## src/rtl/rr_pkt_arb_pkg.sv

```systemverilog
// ============================================================================
// Module   : noc_arb_pkg
// Purpose  : Shared types and helpers for the round-robin packet arbiter.
// Revision : 1.0  initial release
// ============================================================================
`default_nettype none

package noc_arb_pkg;

    typedef enum logic {
        ARB_IDLE = 1'b0,
        ARB_LOCK = 1'b1
    } arb_state_e;

    // All-ones code of width w, used as the "no grant" index
    function automatic logic [15:0] idle_idx(input int w);
        logic [15:0] r;
        r = '0;
        for (int i = 0; i < 16; i++) begin
            if (i < w) r[i] = 1'b1;
        end
        return r;
    endfunction

endpackage

`default_nettype wire

```

## src/rtl/rr_pkt_arb_pick.sv

```systemverilog
// ============================================================================
// Module   : rr_pick
// Purpose  : Combinational round-robin pick: rotate by ptr, priority-encode,
//            rotate the result back to an absolute channel index.
// Revision : 1.0  initial release
// ============================================================================
`default_nettype none

module rr_pick
    import noc_arb_pkg::*;
#(
    parameter int N  = 5,
    parameter int IW = 3
) (
    input  logic [N-1:0]  req,
    input  logic [IW-1:0] ptr,
    output logic [N-1:0]  gnt,
    output logic [IW-1:0] idx,
    output logic          any
);

    logic [2*N-1:0] w_dbl;
    logic [2*N-1:0] w_shift;
    logic [N-1:0]   w_rot;
    logic [IW-1:0]  w_enc;
    logic [IW:0]    w_sum;

    assign w_dbl   = {req, req};
    assign w_shift = w_dbl >> ptr;
    assign w_rot   = w_shift[N-1:0];
    assign any     = |req;

    always_comb begin
        w_enc = '0;
        // Descending scan so the lowest rotated position wins
        for (int k = N - 1; k >= 0; k--) begin
            if (w_rot[k]) w_enc = IW'(k);
        end
        w_sum = {1'b0, w_enc} + {1'b0, ptr};
        if (w_sum >= (IW + 1)'(N)) w_sum = w_sum - (IW + 1)'(N);
        idx = any ? w_sum[IW-1:0] : IW'(idle_idx(IW));
        gnt = any ? (N'(1) << w_sum) : '0;
    end

endmodule

`default_nettype wire

```

## src/rtl/rr_pkt_arb.sv

```systemverilog
// ============================================================================
// Module   : rr_pkt_arb
// Purpose  : Round-robin packet arbiter for one NoC output port; holds each
//            grant for PKT_FLITS beats. Define RR_PKT_ARB_LOCK_TIMEOUT_EN for
//            the idle-lock timeout (adds LOCK_TMO and timeout_o).
// Revision : 1.0  initial release
// ============================================================================
`default_nettype none

module rr_pkt_arb
    import noc_arb_pkg::*;
#(
    parameter int N_PORTS   = 5,
    parameter int PKT_FLITS = 5,
`ifdef RR_PKT_ARB_LOCK_TIMEOUT_EN
    parameter int LOCK_TMO  = 64,
`endif
    localparam int IDX_W    = $clog2(N_PORTS + 1)
) (
    input  logic               clk,
    input  logic               rst,
    input  logic [N_PORTS-1:0] req_i,
    input  logic [N_PORTS-1:0] mask_i,
    input  logic               valid_i,
    output logic [N_PORTS-1:0] grant_o,
    output logic [IDX_W-1:0]   grant_idx_o,
    output logic               busy_o,
    output logic               pkt_done_o
`ifdef RR_PKT_ARB_LOCK_TIMEOUT_EN
    ,
    output logic               timeout_o
`endif
);

    localparam int                c_cnt_w     = $clog2(PKT_FLITS + 1);
    localparam logic [c_cnt_w-1:0] c_last_flit = c_cnt_w'(PKT_FLITS - 1);
    localparam logic [IDX_W-1:0]   c_idle_idx  = IDX_W'(idle_idx(IDX_W));

    arb_state_e          r_state;
    logic [c_cnt_w-1:0]  r_flit_cnt;
    logic [IDX_W-1:0]    r_rr_ptr;

    logic [N_PORTS-1:0]  w_elig;
    logic [IDX_W-1:0]    w_next_ptr;
    logic [IDX_W-1:0]    w_pick_ptr;
    logic [N_PORTS-1:0]  w_pick_gnt;
    logic [IDX_W-1:0]    w_pick_idx;
    logic                w_pick_any;
    logic                w_last;
    logic                w_tmo_fire;

    assign w_elig     = req_i & ~mask_i;
    assign w_next_ptr = (grant_idx_o == IDX_W'(N_PORTS - 1)) ? '0 : grant_idx_o + 1'b1;
    // While locked the picker already looks from winner+1, giving zero-bubble handover
    assign w_pick_ptr = (r_state == ARB_LOCK) ? w_next_ptr : r_rr_ptr;
    assign w_last     = valid_i && (r_flit_cnt == c_last_flit);

`ifdef RR_PKT_ARB_LOCK_TIMEOUT_EN
    localparam int                c_tmo_w    = $clog2(LOCK_TMO);
    localparam logic [c_tmo_w-1:0] c_tmo_last = c_tmo_w'(LOCK_TMO - 1);
    logic [c_tmo_w-1:0] r_tmo_cnt;
    assign w_tmo_fire = !valid_i && (r_tmo_cnt == c_tmo_last);
`else
    assign w_tmo_fire = 1'b0;
`endif

    rr_pick #(
        .N  (N_PORTS),
        .IW (IDX_W)
    ) u_pick (
        .req (w_elig),
        .ptr (w_pick_ptr),
        .gnt (w_pick_gnt),
        .idx (w_pick_idx),
        .any (w_pick_any)
    );

    always_ff @(posedge clk or posedge rst) begin
        if (rst) begin
            r_state     <= ARB_IDLE;
            r_flit_cnt  <= '0;
            r_rr_ptr    <= '0;
            grant_o     <= '0;
            grant_idx_o <= c_idle_idx;
            busy_o      <= 1'b0;
            pkt_done_o  <= 1'b0;
`ifdef RR_PKT_ARB_LOCK_TIMEOUT_EN
            timeout_o   <= 1'b0;
            r_tmo_cnt   <= '0;
`endif
        end else begin
            pkt_done_o <= 1'b0;
`ifdef RR_PKT_ARB_LOCK_TIMEOUT_EN
            timeout_o  <= 1'b0;
`endif
            case (r_state)
                ARB_IDLE: begin
                    if (w_pick_any) begin
                        r_state     <= ARB_LOCK;
                        grant_o     <= w_pick_gnt;
                        grant_idx_o <= w_pick_idx;
                        busy_o      <= 1'b1;
                        r_flit_cnt  <= '0;
`ifdef RR_PKT_ARB_LOCK_TIMEOUT_EN
                        r_tmo_cnt   <= '0;
`endif
                    end
                end
                ARB_LOCK: begin
                    if (w_last || w_tmo_fire) begin
                        r_rr_ptr   <= w_next_ptr;
                        pkt_done_o <= w_last;
                        r_flit_cnt <= '0;
`ifdef RR_PKT_ARB_LOCK_TIMEOUT_EN
                        timeout_o  <= w_tmo_fire;
                        r_tmo_cnt  <= '0;
`endif
                        if (w_pick_any) begin
                            grant_o     <= w_pick_gnt;
                            grant_idx_o <= w_pick_idx;
                        end else begin
                            r_state     <= ARB_IDLE;
                            grant_o     <= '0;
                            grant_idx_o <= c_idle_idx;
                            busy_o      <= 1'b0;
                        end
                    end else begin
                        if (valid_i) r_flit_cnt <= r_flit_cnt + 1'b1;
`ifdef RR_PKT_ARB_LOCK_TIMEOUT_EN
                        r_tmo_cnt <= valid_i ? '0 : r_tmo_cnt + 1'b1;
`endif
                    end
                end
                default: r_state <= ARB_IDLE;
            endcase
        end
    end

endmodule

`default_nettype wire

```

## config.mk

```make
export PLATFORM = asap7
export DESIGN_NAME = rr_pkt_arb
export DESIGN_NICKNAME = d
export VERILOG_FILES = /design/src/rtl/rr_pkt_arb_pkg.sv /design/src/rtl/rr_pkt_arb_pick.sv /design/src/rtl/rr_pkt_arb.sv
export SDC_FILE = /design/constraint.sdc
export NUM_CORES = 1
export LEC_CHECK = 0
export BUFFER_PORTS_ARGS = -buffer_cell BUFx4_ASAP7_75t_R
export CAP_MARGIN = 10
export CORE_MARGIN = 1
export CORE_UTILIZATION = 50
export CORNER = BC
export CTS_BUF_LIST = BUFx4_ASAP7_75t_R BUFx8_ASAP7_75t_R
export DETAILED_ROUTE_END_ITERATION = 6
export HOLD_SLACK_MARGIN = 6.0
export PLACE_DENSITY_LB_ADDON = 0.15
export SLEW_MARGIN = 0
export SYNTH_ARGS = -nofsm -noshare
export SYNTH_HDL_FRONTEND = slang
export SYNTH_SLANG_ARGS = --single-unit
export TNS_END_PERCENT = 10
```

## constraint.sdc

```tcl
# times in ps, capacitances in fF
create_clock -name clk -period 1040 [get_ports clk]
set_clock_uncertainty 15 [all_clocks]
set_input_delay 208 -clock clk [delete_from_list [all_inputs] [get_ports clk]]
set_output_delay 208 -clock clk [all_outputs]
set_load 10 [all_outputs]
```

Word level (Yosys, flattened, before mapping)

Cells that the tools add are included.

Add/sub/neg operators: 4
Magnitude comparators: 1
Eq/ne operators: 6
Shifts and indexed selects: 2
Muxes and demuxes: 29
Bitwise gates (word level): 3
Reduce and logical (&&, ||, !) cells: 6

Operator list:

| cell                                                                  | number |
|---|---|
| 3-bit two-way mux                                                     | 13 |
| 5-bit two-way mux                                                     | 3 |
| 3-bit case mux with 2 select lines                                    | 2 |
| 5-bit case mux with 2 select lines                                    | 1 |
| 10-bit by 3-bit right shift with 5-bit output                         | 1 |
| 1-bit two-way mux                                                     | 7 |
| 3-bit by 1-bit adder with 3-bit output, second input constant         | 2 |
| 3-bit == test, second input constant                                  | 2 |
| 2-bit AND reduction                                                   | 3 |
| 5-bit AND                                                             | 1 |
| 5-bit NOT                                                             | 1 |
| 5-bit OR reduction                                                    | 1 |
| 1-bit by 4-bit left shift with 5-bit output, first input constant     | 1 |
| 3-bit by 3-bit adder with 4-bit output                                | 1 |
| 4-bit by 3-bit >= comparator with 1-bit output, second input constant | 1 |
| 4-bit two-way mux                                                     | 1 |
| 2-bit by 1-bit != test with 1-bit output, second input constant       | 2 |
| 1-bit case mux with 2 select lines                                    | 2 |
| 4-bit by 3-bit subtractor with 4-bit output, second input constant    | 1 |
| 3-bit by 2-bit != test with 1-bit output, second input constant       | 1 |
| 3-bit AND reduction                                                   | 1 |
| 2-bit != test, second input constant                                  | 1 |
| 1-bit logical AND                                                     | 1 |
| 1-bit NOT                                                             | 1 |

Register bits: 17
Input port bits: 13
Output and inout bits: 10
Word-level logic and storage cells: 58

Depth between registers and ports, before layout

Gate-level depths: netlist (run 1).

Word-level depth: 16
Gate-level depth with buffers: 17
Gate-level depth less buffers: 16

Hierarchy

Synthesis (run 1) repeated with hierarchy kept, for this count alone.

Cells, all modules: 210
Area, all modules: 25.413 µm²

Modules (own cells, without submodules):

| module     | instances | cells each | area each (µm²) | seq. area each (µm²) |
|---|---|---|---|---|
| rr_pkt_arb | 1         | 101        | 13.676          | 6.444 |
| rr_pick    | 1         | 109        | 11.737          | 0.000 |

Least setup slack after synthesis (run 1)

No wires, ideal clock.

Path type: in2reg
Start point: input mask_i[0]
End point: register grant_o[1]
Setup time: 14.9 ps
Arrival: 499.7 ps
Data required time: 1010.1 ps
Path slack: 510.4 ps
Cell stages on the path: 15
Buffers on the path: 1
Path through: INVx1 > NAND2x1 > OR3x1 > AO33x2 > OR3x1 > INVx1 > OA211x2 > INVx1 > FAx1 > INVx1 > FAx1 > BUFx2 > INVx1 > AND5x1 > AO221x1

Cells in the longest elaborated chain, start to end: 15

RTL lines:

| item                                                                                                                 | RTL line              | source |
|---|---|---|
| start, declared                                                                                                      | rr_pkt_arb.sv:23      | `input logic [N_PORTS-1:0] mask_i,` |
| 5-bit NOT *                                                                                                          | rr_pkt_arb.sv:52      | `assign w_elig = req_i & ~mask_i;` |
| 5-bit AND *                                                                                                          | rr_pkt_arb.sv:52      |  |
| 10-bit by 3-bit right shift with 5-bit output                                                                        | rr_pkt_arb_pick.sv:29 | `assign w_shift = w_dbl >> ptr;` |
| 3-bit two-way mux (5 in series)                                                                                      | rr_pkt_arb_pick.sv:37 | `if (w_rot[k]) w_enc = IW'(k);` |
| 3-bit by 3-bit adder with 4-bit output                                                                               | rr_pkt_arb_pick.sv:39 | `w_sum = {1'b0, w_enc} + {1'b0, ptr};` |
| 4-bit by 3-bit subtractor with 4-bit output / 4-bit by 3-bit >= comparator with 1-bit output (equally long branches) | rr_pkt_arb_pick.sv:40 | `if (w_sum >= (IW + 1)'(N)) w_sum = w_sum - (IW + 1)'(N);` |
| 4-bit two-way mux                                                                                                    | rr_pkt_arb_pick.sv:40 |  |
| 1-bit by 4-bit left shift with 5-bit output                                                                          | rr_pkt_arb_pick.sv:42 | `gnt = any ? (N'(1) << w_sum) : '0;` |
| 5-bit two-way mux                                                                                                    | rr_pkt_arb.sv:118     | `if (w_pick_any) begin` |
| 5-bit two-way mux                                                                                                    | rr_pkt_arb.sv:110     | `if (w_last \|\| w_tmo_fire) begin` |
| 5-bit case mux with 2 select lines                                                                                   | rr_pkt_arb.sv:96      | `case (r_state)` |
| end signal, assigned                                                                                                 | rr_pkt_arb.sv:100     | `grant_o <= w_pick_gnt;` |
| end signal, assigned                                                                                                 | rr_pkt_arb.sv:119     | `grant_o <= w_pick_gnt;` |
| end, declared                                                                                                        | rr_pkt_arb.sv:25      | `output logic [N_PORTS-1:0] grant_o,` |

Every way passes the cells marked *; elsewhere a longest branch is shown, timed or not. The select of a mux whose other input is x is not followed.
A chain may end at the register's enable or synchronous reset.

Worst setup path after layout (run 1)

Start point: input mask_i[1]
End point: register grant_o[1]

The elaborated chain is that of the path after synthesis.

==> impl_metrics.py, run 1 <==
metrics = {
    "clock_tree": {
        "skew_pair_late_insertion_delay_ps": 38,
        "ctsLongestPathBuffers": 2,
        "number_of_clock_buffers_inserted_by_tritoncts": 3,
        "clkSlewWorstSetupHoldPaths_ps": 16,
        "cts.repair.resized": 0,
        "htree_levels": 1,
        "cts_tree": "done",
        "post-cts-setup-buffer-count": 0,
        "cts.root.buffer_cell": "BUFx4",
        "hold_buffer_count_at_cts": 0,
        "clock_sinks": 17,
    },
    "setup_path": {
        "critical_path.max_stage_delay_ps": 94,
        "startpoint_type": "primary input",
        "reg2reg_depth": 14,
        "cp_cell_sequence": "BUFx4 > INVx1 > NAND2x1 > OR3x1 > AO33x2 > OR3x1 > OA211x2 > INVx1 > FAx1 > INVx1 > FAx1 > INVx1 > AND5x1 > AO221x1",
        "ff2ff_setup_slack_ps": 496,
        "cp_common_cell": "INVx1",
        "path_buf_inv": 5,
        "timing.critical_path.arrival_ps": 573,
        "crit_path_max_fanout": 7,
        "crit_required_ps": 1050,
        "worstSetupPathDepth": 14,
        "worst_setup_path_end_kind": "flip-flop",
        "path_delay_family": "adder cells",
        "startpoint": "mask_i[1]",
        "critical_path.slowest_cell": "FAx1",
        "critical_path.endpoint": "grant_o[1]",
        "crit_reg_reg_endpoint": "grant_o[1]",
        "timing_worst_setup_path_type": "primary input to flip-flop",
        "rr_startpoint": "r_state",
    },
    "finish": {
        "most-common-layout-cells": "29 x INVx1, 25 x BUFx4, 19 x NAND2x1",
        "syn_to_final_growth_pct": 15.6,
        "layout.cell_area.non_filler_um2": 29.2,
        "layout-drive-gt1-share_pct": 32.4,
        "fillers": 265,
        "antennaDiodeCount": 0,
        "most_common_cell_after_layout_fill_and_taps_aside": "INVx1",
        "fin_nets": 257,
    },
    "timing": {
        "setup_viol": 0,
        "final-max-slew-violation-count": 0,
        "fmax_mhz": 1780,
        "final-hold-violation-count": 0,
        "grt_setup_unrepaired": "false",
        "slew_headroom_pct": 60.6,
        "fin_crit_sh_pct": 54.1,
        "setup_ws_ps": 477,
        "max_slew.worst_pin.slew_ps": 126,
        "fin_setup_tns_ps": 0,
        "post-route-min-period_ps": 563,
    },
    "run_status": {
        "status": "finished clean",
    },
    "routing": {
        "post-route-drc-count": 0,
        "m3_wirelength_um": 253,
        "drt.antenna.violating_nets": 0,
        "first_pass_iters": 4,
        "drt-initial-drc-count": 49,
        "wl_per_cell_um": 1.75,
        "post_drt_via_cell_ratio": 7.14,
        "routed_wl_um": 512,
        "wl_m2_um": 185,
        "dr_total_vias": 2091,
        "m4RoutedLength_um": 58,
    },
    "synthesis": {
        "largest_cells_by_area_after_synthesis": "DFFASRHQNx1 26%, OA21x2 6.9%, NAND2x1 6.6%",
        "post_synth_instance_area_um2": 25.3,
        "synth_sequential_area_ratio_pct": 25.5,
        "post_synth_num_cell_types": 36,
        "synth.yosys.warnings": 1,
        "synth_top_area_cell": "DFFASRHQNx1",
        "netlist_instances": 208,
        "synth.ff_latch_count": 17,
        "synth_top_area_share_pct": 25.5,
        "synth_area_per_cell_um2": 0.121,
    },
    "placed_design": {
        "place_ws_ps": 439,
        "hpwl_um": 393,
        "placed_cell_area_um2": 28.9,
        "number_of_buffer_cells_added_on_primary_ports": 22,
        "gp_congestion": 0.533,
    },
    "job": {
        "cap_violations": 0,
    },
    "global_route": {
        "grt_overflow": 0,
        "grt_first_pass_wirelength_um": 847,
        "grtUsageTotal_pct": 8.05,
        "largest_net_degree_at_the_start_of_global_routing": 18,
        "grt_pass1_vias": 1872,
    },
    "die": {
        "placement_rows": 26,
        "die_w_um": 9.11,
        "core-area_um2": 49.7,
        "initial_cell_density_of_the_core_pct": 50.9,
        "dieArea_um2": 83.0,
        "boundaryPins": 23,
        "die_y_um": 9.11,
    },
    "min_path": {
        "worst_hold_path_type": "flip-flop to flip-flop",
        "worst_hold_path_startpoint": "r_flit_cnt[1]",
    },
}
## per-stage QoR
step / util (%) / hold slack [ps] / std cells
2_1_floorplan: - / 23.9 / 224
6_report: 58.8 / 26.0 / 293
3_5_place_dp: 58.1 / 26.0 / 289
4_1_cts: 58.8 / 26.2 / 293
3_3_place_gp: 58.1 / 25.5 / 289
5_1_grt: 58.8 / 27.3 / 293
## sequential cells by signal, indices dropped and copies added, names as in the netlist
| register | count |
|---|---|
| pkt_done_o | 1 |
| r_flit_cnt | 3 |
| grant_idx_o | 3 |
| r_rr_ptr | 3 |
| busy_o | 1 |
| r_state | 1 |
| grant_o | 5 |
## per-layer routing
metal / share of wire (%) / up-vias / track usage [%]
M1: - / 798 / -
M2: 36 / 1118 / 19.1
M3: 49 / 157 / 16.3
M4: 11 / 18 / 1.49
M5: 2.9 / 0 / 2.04
M6: 0 / 0 / 0
M7: 0 / - / 0
## final cells by class
| class | count | area [um^2] | share of cell area [%] |
|---|---|---|---|
| tap | 52 | 1.52 | 5.19 |
| sequential | 17 | 6.44 | 22.1 |
| clock inverter | 1 | 0.0583 | 0.200 |
| timing repair buffer | 22 | 2.25 | 7.68 |
| multi-input combinational | 149 | 16.5 | 56.3 |
| inverter | 32 | 1.44 | 4.94 |
| clock buffer | 3 | 0.306 | 1.05 |
| tie | 17 | 0.744 | 2.54 |
## synth_stat cells
cell	number
AND2x2	10
AND3x1	12
AND4x1	11
AND5x1	6
AO211x2	4
AO21x1	15
AO221x1	1
AO31x2	2
AO32x1	3
AO33x2	2
AOI211x1	1
AOI21x1	1
AOI22x1	3
BUFx2	6
BUFx6f	3
DFFASRHQNx1	17
FAx1	2
INVx1	29
INVx2	3
NAND2x1	19
NOR2x1	1
NOR3x1	3
OA211x2	5
OA21x2	17
OA31x2	2
OA33x2	1
OAI21x1	3
OR2x2	2
OR3x1	14
OR4x1	3
OR4x2	1
OR5x1	1
TIEHIx1	1
XNOR2x2	2
XOR2x1	1
XOR2x2	1
## worst register-to-register path, stage by stage (launching register included)
cell and delay [ps]:
DFFASRHQNx1 75, NAND2x1 24, OA21x2 31, INVx1 40, OA211x2 47, AO33x2 31, OR3x1 28, OA211x2 31
INVx1 11, FAx1 16, INVx1 14, FAx1 94, INVx1 27, AND5x1 32, AO221x1 16
## cell families after synthesis
kind of cell             share of synthesized area (%)
buffers and inverters                             9.17
flip-flops                                        25.5
adder cells (fa/ha/maj)                           1.62
XOR/XNOR                                          2.60
other                                            0.173
AND/OR/NAND/NOR                                   31.3
AO/OA/AOI/OAI                                     29.6
## worst min-delay path by stage
stage / endpoint / slack, ps / cells past startpoint
after floorplan: r_flit_cnt[1] / 24 / 1
after CTS: r_flit_cnt[1] / 26 / 1
after global routing: r_flit_cnt[1] / 27 / 1
after global placement: r_flit_cnt[1] / 25 / 1
after detailed placement: r_flit_cnt[1] / 26 / 1
final: r_flit_cnt[1] / 26 / 1
Power of run 1 is left out: the tool's default activity adds up to more than one toggle a clock period on the data nets, which glitch-free logic cannot reach.
==> inputs of run 2 (changes only) <==
- clock period: 1040 -> 550 ps (I/O delays scaled with it)
==> run 2 against run 1 <==
Critical path depth decreased by 1. Sequential share of layout area shrank 0.066 points. Design area grew 0.30%. Wire length shrank 1.6%. Non-clock buffer count rose by 1. Worst setup slack got worse by 430 ps. Critical endpoint unchanged.
==> impl_metrics.py, run 2 (same netlist as run 1, synthesis figures left out) <==
metrics = {
    "run_status": {
        "status": "finished clean",
    },
    "global_route": {
        "largest_net_degree_at_the_start_of_global_routing": 18,
        "grtUsageTotal_pct": 7.81,
        "grt_first_pass_wirelength_um": 817,
        "grt_overflow": 0,
        "grt_pass1_vias": 1830,
    },
    "setup_path": {
        "path_delay_family": "compound AO/OA/AOI/OAI gates",
        "timing_worst_setup_path_type": "flip-flop to flip-flop",
        "crit_required_ps": 561,
        "cp_cell_sequence": "INVx2 > OA211x2 > OR3x1 > AO33x2 > OR3x1 > OA211x2 > INVx1 > FAx1 > INVx1 > FAx1 > INVx1 > AND5x1 > AO221x1",
        "ff2ff_setup_slack_ps": 48,
        "reg2reg_depth": 13,
        "rr_startpoint": "r_state",
        "cp_common_cell": "INVx1",
        "crit_path_max_fanout": 14,
        "worstSetupPathDepth": 13,
        "timing.critical_path.arrival_ps": 513,
        "crit_reg_reg_endpoint": "grant_o[1]",
        "startpoint_type": "flip-flop",
        "worst_setup_path_end_kind": "flip-flop",
        "path_buf_inv": 4,
        "critical_path.max_stage_delay_ps": 94,
        "critical_path.slowest_cell": "FAx1",
    },
    "routing": {
        "post_drt_via_cell_ratio": 7.01,
        "first_pass_iters": 3,
        "routed_wl_um": 504,
        "dr_total_vias": 2060,
        "drt-initial-drc-count": 72,
        "wl_per_cell_um": 1.71,
        "post-route-drc-count": 0,
        "drt.antenna.violating_nets": 0,
    },
    "die": {
        "dieArea_um2": 83.0,
        "initial_cell_density_of_the_core_pct": 50.9,
        "boundaryPins": 23,
        "die_y_um": 9.11,
        "die_w_um": 9.11,
        "core-area_um2": 49.7,
        "placement_rows": 26,
    },
    "clock_tree": {
        "ctsLongestPathBuffers": 2,
        "cts.repair.resized": 0,
        "skew_pair_late_insertion_delay_ps": 39,
        "htree_levels": 1,
        "cts.root.buffer_cell": "BUFx4",
        "number_of_clock_buffers_inserted_by_tritoncts": 3,
        "clock_sinks": 17,
        "clkSlewWorstSetupHoldPaths_ps": 17,
        "hold_buffer_count_at_cts": 0,
        "post-cts-setup-buffer-count": 0,
        "cts_tree": "done",
    },
    "finish": {
        "most_common_cell_after_layout_fill_and_taps_aside": "INVx1",
        "fillers": 268,
        "layout-drive-gt1-share_pct": 32.6,
        "syn_to_final_growth_pct": 16.0,
        "fin_util_pct": 59.0,
        "fin_nets": 258,
        "regMostFlops": "grant_o",
        "largest_register_ffs": 5,
        "antennaDiodeCount": 0,
        "most-common-layout-cells": "29 x INVx1, 25 x BUFx4, 19 x NAND2x1",
    },
    "timing": {
        "slew_headroom_pct": 59.6,
        "grt_setup_unrepaired": "false",
        "final-hold-violation-count": 0,
        "setup_viol": 0,
        "fin_crit_sh_pct": 91.3,
        "max_slew.worst_pin.slew_ps": 129,
        "fin_setup_tns_ps": 0,
        "post-route-min-period_ps": 502,
        "fmax_mhz": 1990,
        "final-max-slew-violation-count": 0,
    },
    "min_path": {
        "worst_hold_path_startpoint": "r_flit_cnt[1]",
        "timing.hold.worst_endpoint": "r_flit_cnt[1]",
        "min_path_cells": 1,
        "worst_hold_path_type": "flip-flop to flip-flop",
    },
    "placed_design": {
        "gp_congestion": 0.557,
        "number_of_buffer_cells_added_on_primary_ports": 22,
        "hpwl_um": 392,
    },
    "job": {
        "cap_violations": 0,
    },
}
run 2: cell types whose count changed in the layout (fill, tap and decap cells not counted):
cell / change
BUFx3: +1
run 2: area by class of cell:
class / count / area, um^2 / area share (%)
Sequential cell: 17 / 6.44 / 22.0
Clock inverter: 1 / 0.0583 / 0.199
Tap cell: 52 / 1.52 / 5.17
Multi-Input combinational cell: 149 / 16.5 / 56.2
Timing Repair Buffer: 23 / 2.33 / 7.96
Inverter: 32 / 1.44 / 4.93
Tie cell: 17 / 0.744 / 2.54
Clock buffer: 3 / 0.306 / 1.04
run 2: through the flow:
stage / hold WS [ps] / setup slack, ps / cell area, um^2 / std cells
2_1_floorplan: 23.9 / 101 / 26.0 / 224
3_3_place_gp: 25.0 / 54.2 / 28.9 / 290
3_5_place_dp: 27.3 / 50.3 / 28.9 / 290
4_1_cts: 27.6 / 50.7 / 29.3 / 294
5_1_grt: 28.9 / 33.4 / 29.3 / 294
6_report: 27.7 / 47.8 / 29.3 / 294
run 2: layer usage:
metal | track usage, % | vias to the layer above | wire (um)
M3 | 16.0 | 143 | 256
M7 | 0 | - | 0
M1 | - | 800 | -
M2 | 18.0 | 1099 | 188
M4 | 1.49 | 18 | 45
M5 | 2.20 | 0 | 13
M6 | 0 | 0 | 0
run 2: worst reg2reg max path, stage by stage, from the launching register on:
cell	delay (ps)
DFFASRHQNx1	77
INVx2	26
OA211x2	45
OR3x1	30
AO33x2	33
OR3x1	27
OA211x2	30
INVx1	11
FAx1	16
INVx1	12
FAx1	94
INVx1	28
AND5x1	32
AO221x1	16
run 2: how the worst max path moves through the flow:
stage | startpoint | endpoint | slack [ps]
2_1_floorplan | grant_idx_o[2] | grant_o[1] | 101
3_3_place_gp | mask_i[0] | grant_o[1] | 54
3_5_place_dp | mask_i[0] | grant_o[1] | 50
4_1_cts | r_state | grant_o[1] | 51
5_1_grt | r_state | grant_o[1] | 33
6_report | r_state | grant_o[1] | 48
Power of run 2 is left out for the same reason.
==> inputs of run 3 (changes only) <==
- RECOVER_POWER: unset -> 100
==> run 3 against run 2 <==
Cell count did not move. Global-route usage did not move. Largest cell class unchanged. Maximum frequency fell by 3.0%. First-iteration DRC count fell by 8.3%. Critical path depth did not move. Register-to-register slack got worse by 16 ps. Die area did not move. Wire length did not move. Hold slack barely moved. Utilization fell by 0.59 points. Flip-flop and latch count did not move.
==> impl_metrics.py, run 3 (same netlist as run 1, synthesis figures left out) <==
metrics = {
    "routing": {
        "post_drt_via_cell_ratio": 7.04,
        "routed_wl_um": 504,
        "dr_total_vias": 2071,
        "wl_per_cell_um": 1.71,
        "post-route-drc-count": 0,
        "drt.antenna.violating_nets": 0,
        "drt-initial-drc-count": 66,
        "first_pass_iters": 3,
    },
    "finish": {
        "layout.cell_area.non_filler_um2": 29.0,
        "regMostFlops": "grant_o",
        "fin_util_pct": 58.4,
        "fin_nets": 258,
        "antennaDiodeCount": 0,
        "most_common_cell_after_layout_fill_and_taps_aside": "INVx1",
        "most-common-layout-cells": "31 x INVx1, 19 x NAND2x1, 17 x OA21x2, 17 x DFFASRHQNx1, 17 x TIEHIx1",
        "fillers": 271,
        "layout-drive-gt1-share_pct": 31.8,
        "largest_register_ffs": 5,
        "syn_to_final_growth_pct": 14.8,
    },
    "placed_design": {
        "gp_congestion": 0.557,
        "placed_cell_area_um2": 28.9,
        "number_of_buffer_cells_added_on_primary_ports": 22,
        "hpwl_um": 392,
    },
    "clock_tree": {
        "cts.repair.resized": 0,
        "post-cts-setup-buffer-count": 0,
        "clkSlewWorstSetupHoldPaths_ps": 16,
        "htree_levels": 1,
        "cts_tree": "done",
        "clock_sinks": 17,
        "ctsLongestPathBuffers": 2,
        "number_of_clock_buffers_inserted_by_tritoncts": 3,
        "hold_buffer_count_at_cts": 0,
        "skew_pair_late_insertion_delay_ps": 39,
        "cts.root.buffer_cell": "BUFx4",
    },
    "timing": {
        "final-max-slew-violation-count": 0,
        "post-route-min-period_ps": 518,
        "grt_setup_unrepaired": "false",
        "fin_setup_tns_ps": 0,
        "final-hold-violation-count": 0,
        "setup_viol": 0,
        "max_slew.worst_pin.slew_ps": 129,
        "fin_crit_sh_pct": 94.2,
        "fmax_mhz": 1930,
        "slew_headroom_pct": 59.6,
    },
    "die": {
        "die_y_um": 9.11,
        "boundaryPins": 23,
        "dieArea_um2": 83.0,
        "placement_rows": 26,
        "core-area_um2": 49.7,
        "initial_cell_density_of_the_core_pct": 50.9,
        "die_w_um": 9.11,
    },
    "global_route": {
        "grtUsageTotal_pct": 7.81,
        "grt_first_pass_wirelength_um": 817,
        "largest_net_degree_at_the_start_of_global_routing": 18,
        "grt_pass1_vias": 1830,
        "grt_overflow": 0,
    },
    "job": {
        "cap_violations": 0,
    },
    "setup_path": {
        "crit_required_ps": 560,
        "rr_startpoint": "r_state",
        "reg2reg_depth": 13,
        "crit_reg_reg_endpoint": "grant_o[1]",
        "crit_path_max_fanout": 14,
        "worst_setup_path_end_kind": "flip-flop",
        "timing.critical_path.arrival_ps": 528,
        "timing_worst_setup_path_type": "flip-flop to flip-flop",
        "ff2ff_setup_slack_ps": 32,
        "startpoint_type": "flip-flop",
    },
    "min_path": {
        "min_path_cells": 1,
        "worst_hold_path_type": "flip-flop to flip-flop",
        "worst_hold_path_startpoint": "r_flit_cnt[1]",
        "timing.hold.worst_endpoint": "r_flit_cnt[1]",
    },
    "run_status": {
        "status": "finished clean",
    },
}
==> run 3: changes by cell type in the layout (fill, tap and decap cells not counted) <==
cell	previous run	this run
BUFx4	25	16
INVx1	29	31
BUFx2	0	9
INVx2	4	2
==> run 3: metal layers <==
metal / share of wire (%) / vias up / routed length [um] / GRT usage, %
M1: - / 800 / - / -
M2: 37 / 1107 / 186 / 18.0
M3: 51 / 146 / 255 / 16.0
M4: 9.1 / 18 / 46 / 1.49
M5: 2.8 / 0 / 14 / 2.20
M6: 0 / 0 / 0 / 0
M7: 0 / - / 0 / 0
==> run 3: worst max path at each step <==
stage | start | end | cells after the start
floorplan | grant_idx_o[2] | grant_o[1] | 16
global placement | mask_i[0] | grant_o[1] | 15
detailed placement | mask_i[0] | grant_o[1] | 15
CTS | r_state | grant_o[1] | 13
global route | r_state | grant_o[1] | 14
finish | r_state | grant_o[1] | 13
==> run 3: layout make-up <==
| cell class | instances | area (um^2) | share of cell area [%] |
|---|---|---|---|
| tie | 17 | 0.744 | 2.56 |
| sequential | 17 | 6.44 | 22.2 |
| multi-input combinational | 149 | 16.5 | 56.7 |
| tap | 52 | 1.52 | 5.23 |
| timing repair buffer | 23 | 2.07 | 7.14 |
| clock inverter | 1 | 0.0583 | 0.201 |
| inverter | 32 | 1.41 | 4.87 |
| clock buffer | 3 | 0.306 | 1.06 |
==> run 3: through the flow <==
stage | cells | worst slack [ps] | hold slack, ps
CTS | 294 | 50.7 | 27.6
floorplan | 224 | 101 | 23.9
global placement | 290 | 54.2 | 25.0
detailed placement | 290 | 50.3 | 27.3
global route | 294 | 16.7 | 28.9
finish | 294 | 32.1 | 27.7
==> run 3: worst max-delay path, cell delays in order (launching register included) <==
cell         delay [ps]
DFFASRHQNx1          75
INVx1                37
OA211x2              50
OR3x1                29
AO33x2               33
OR3x1                27
OA211x2              30
INVx1                11
FAx1                 15
INVx1                12
FAx1                 94
INVx1                27
AND5x1               32
AO221x1              16
Power of run 3 is left out for the same reason.
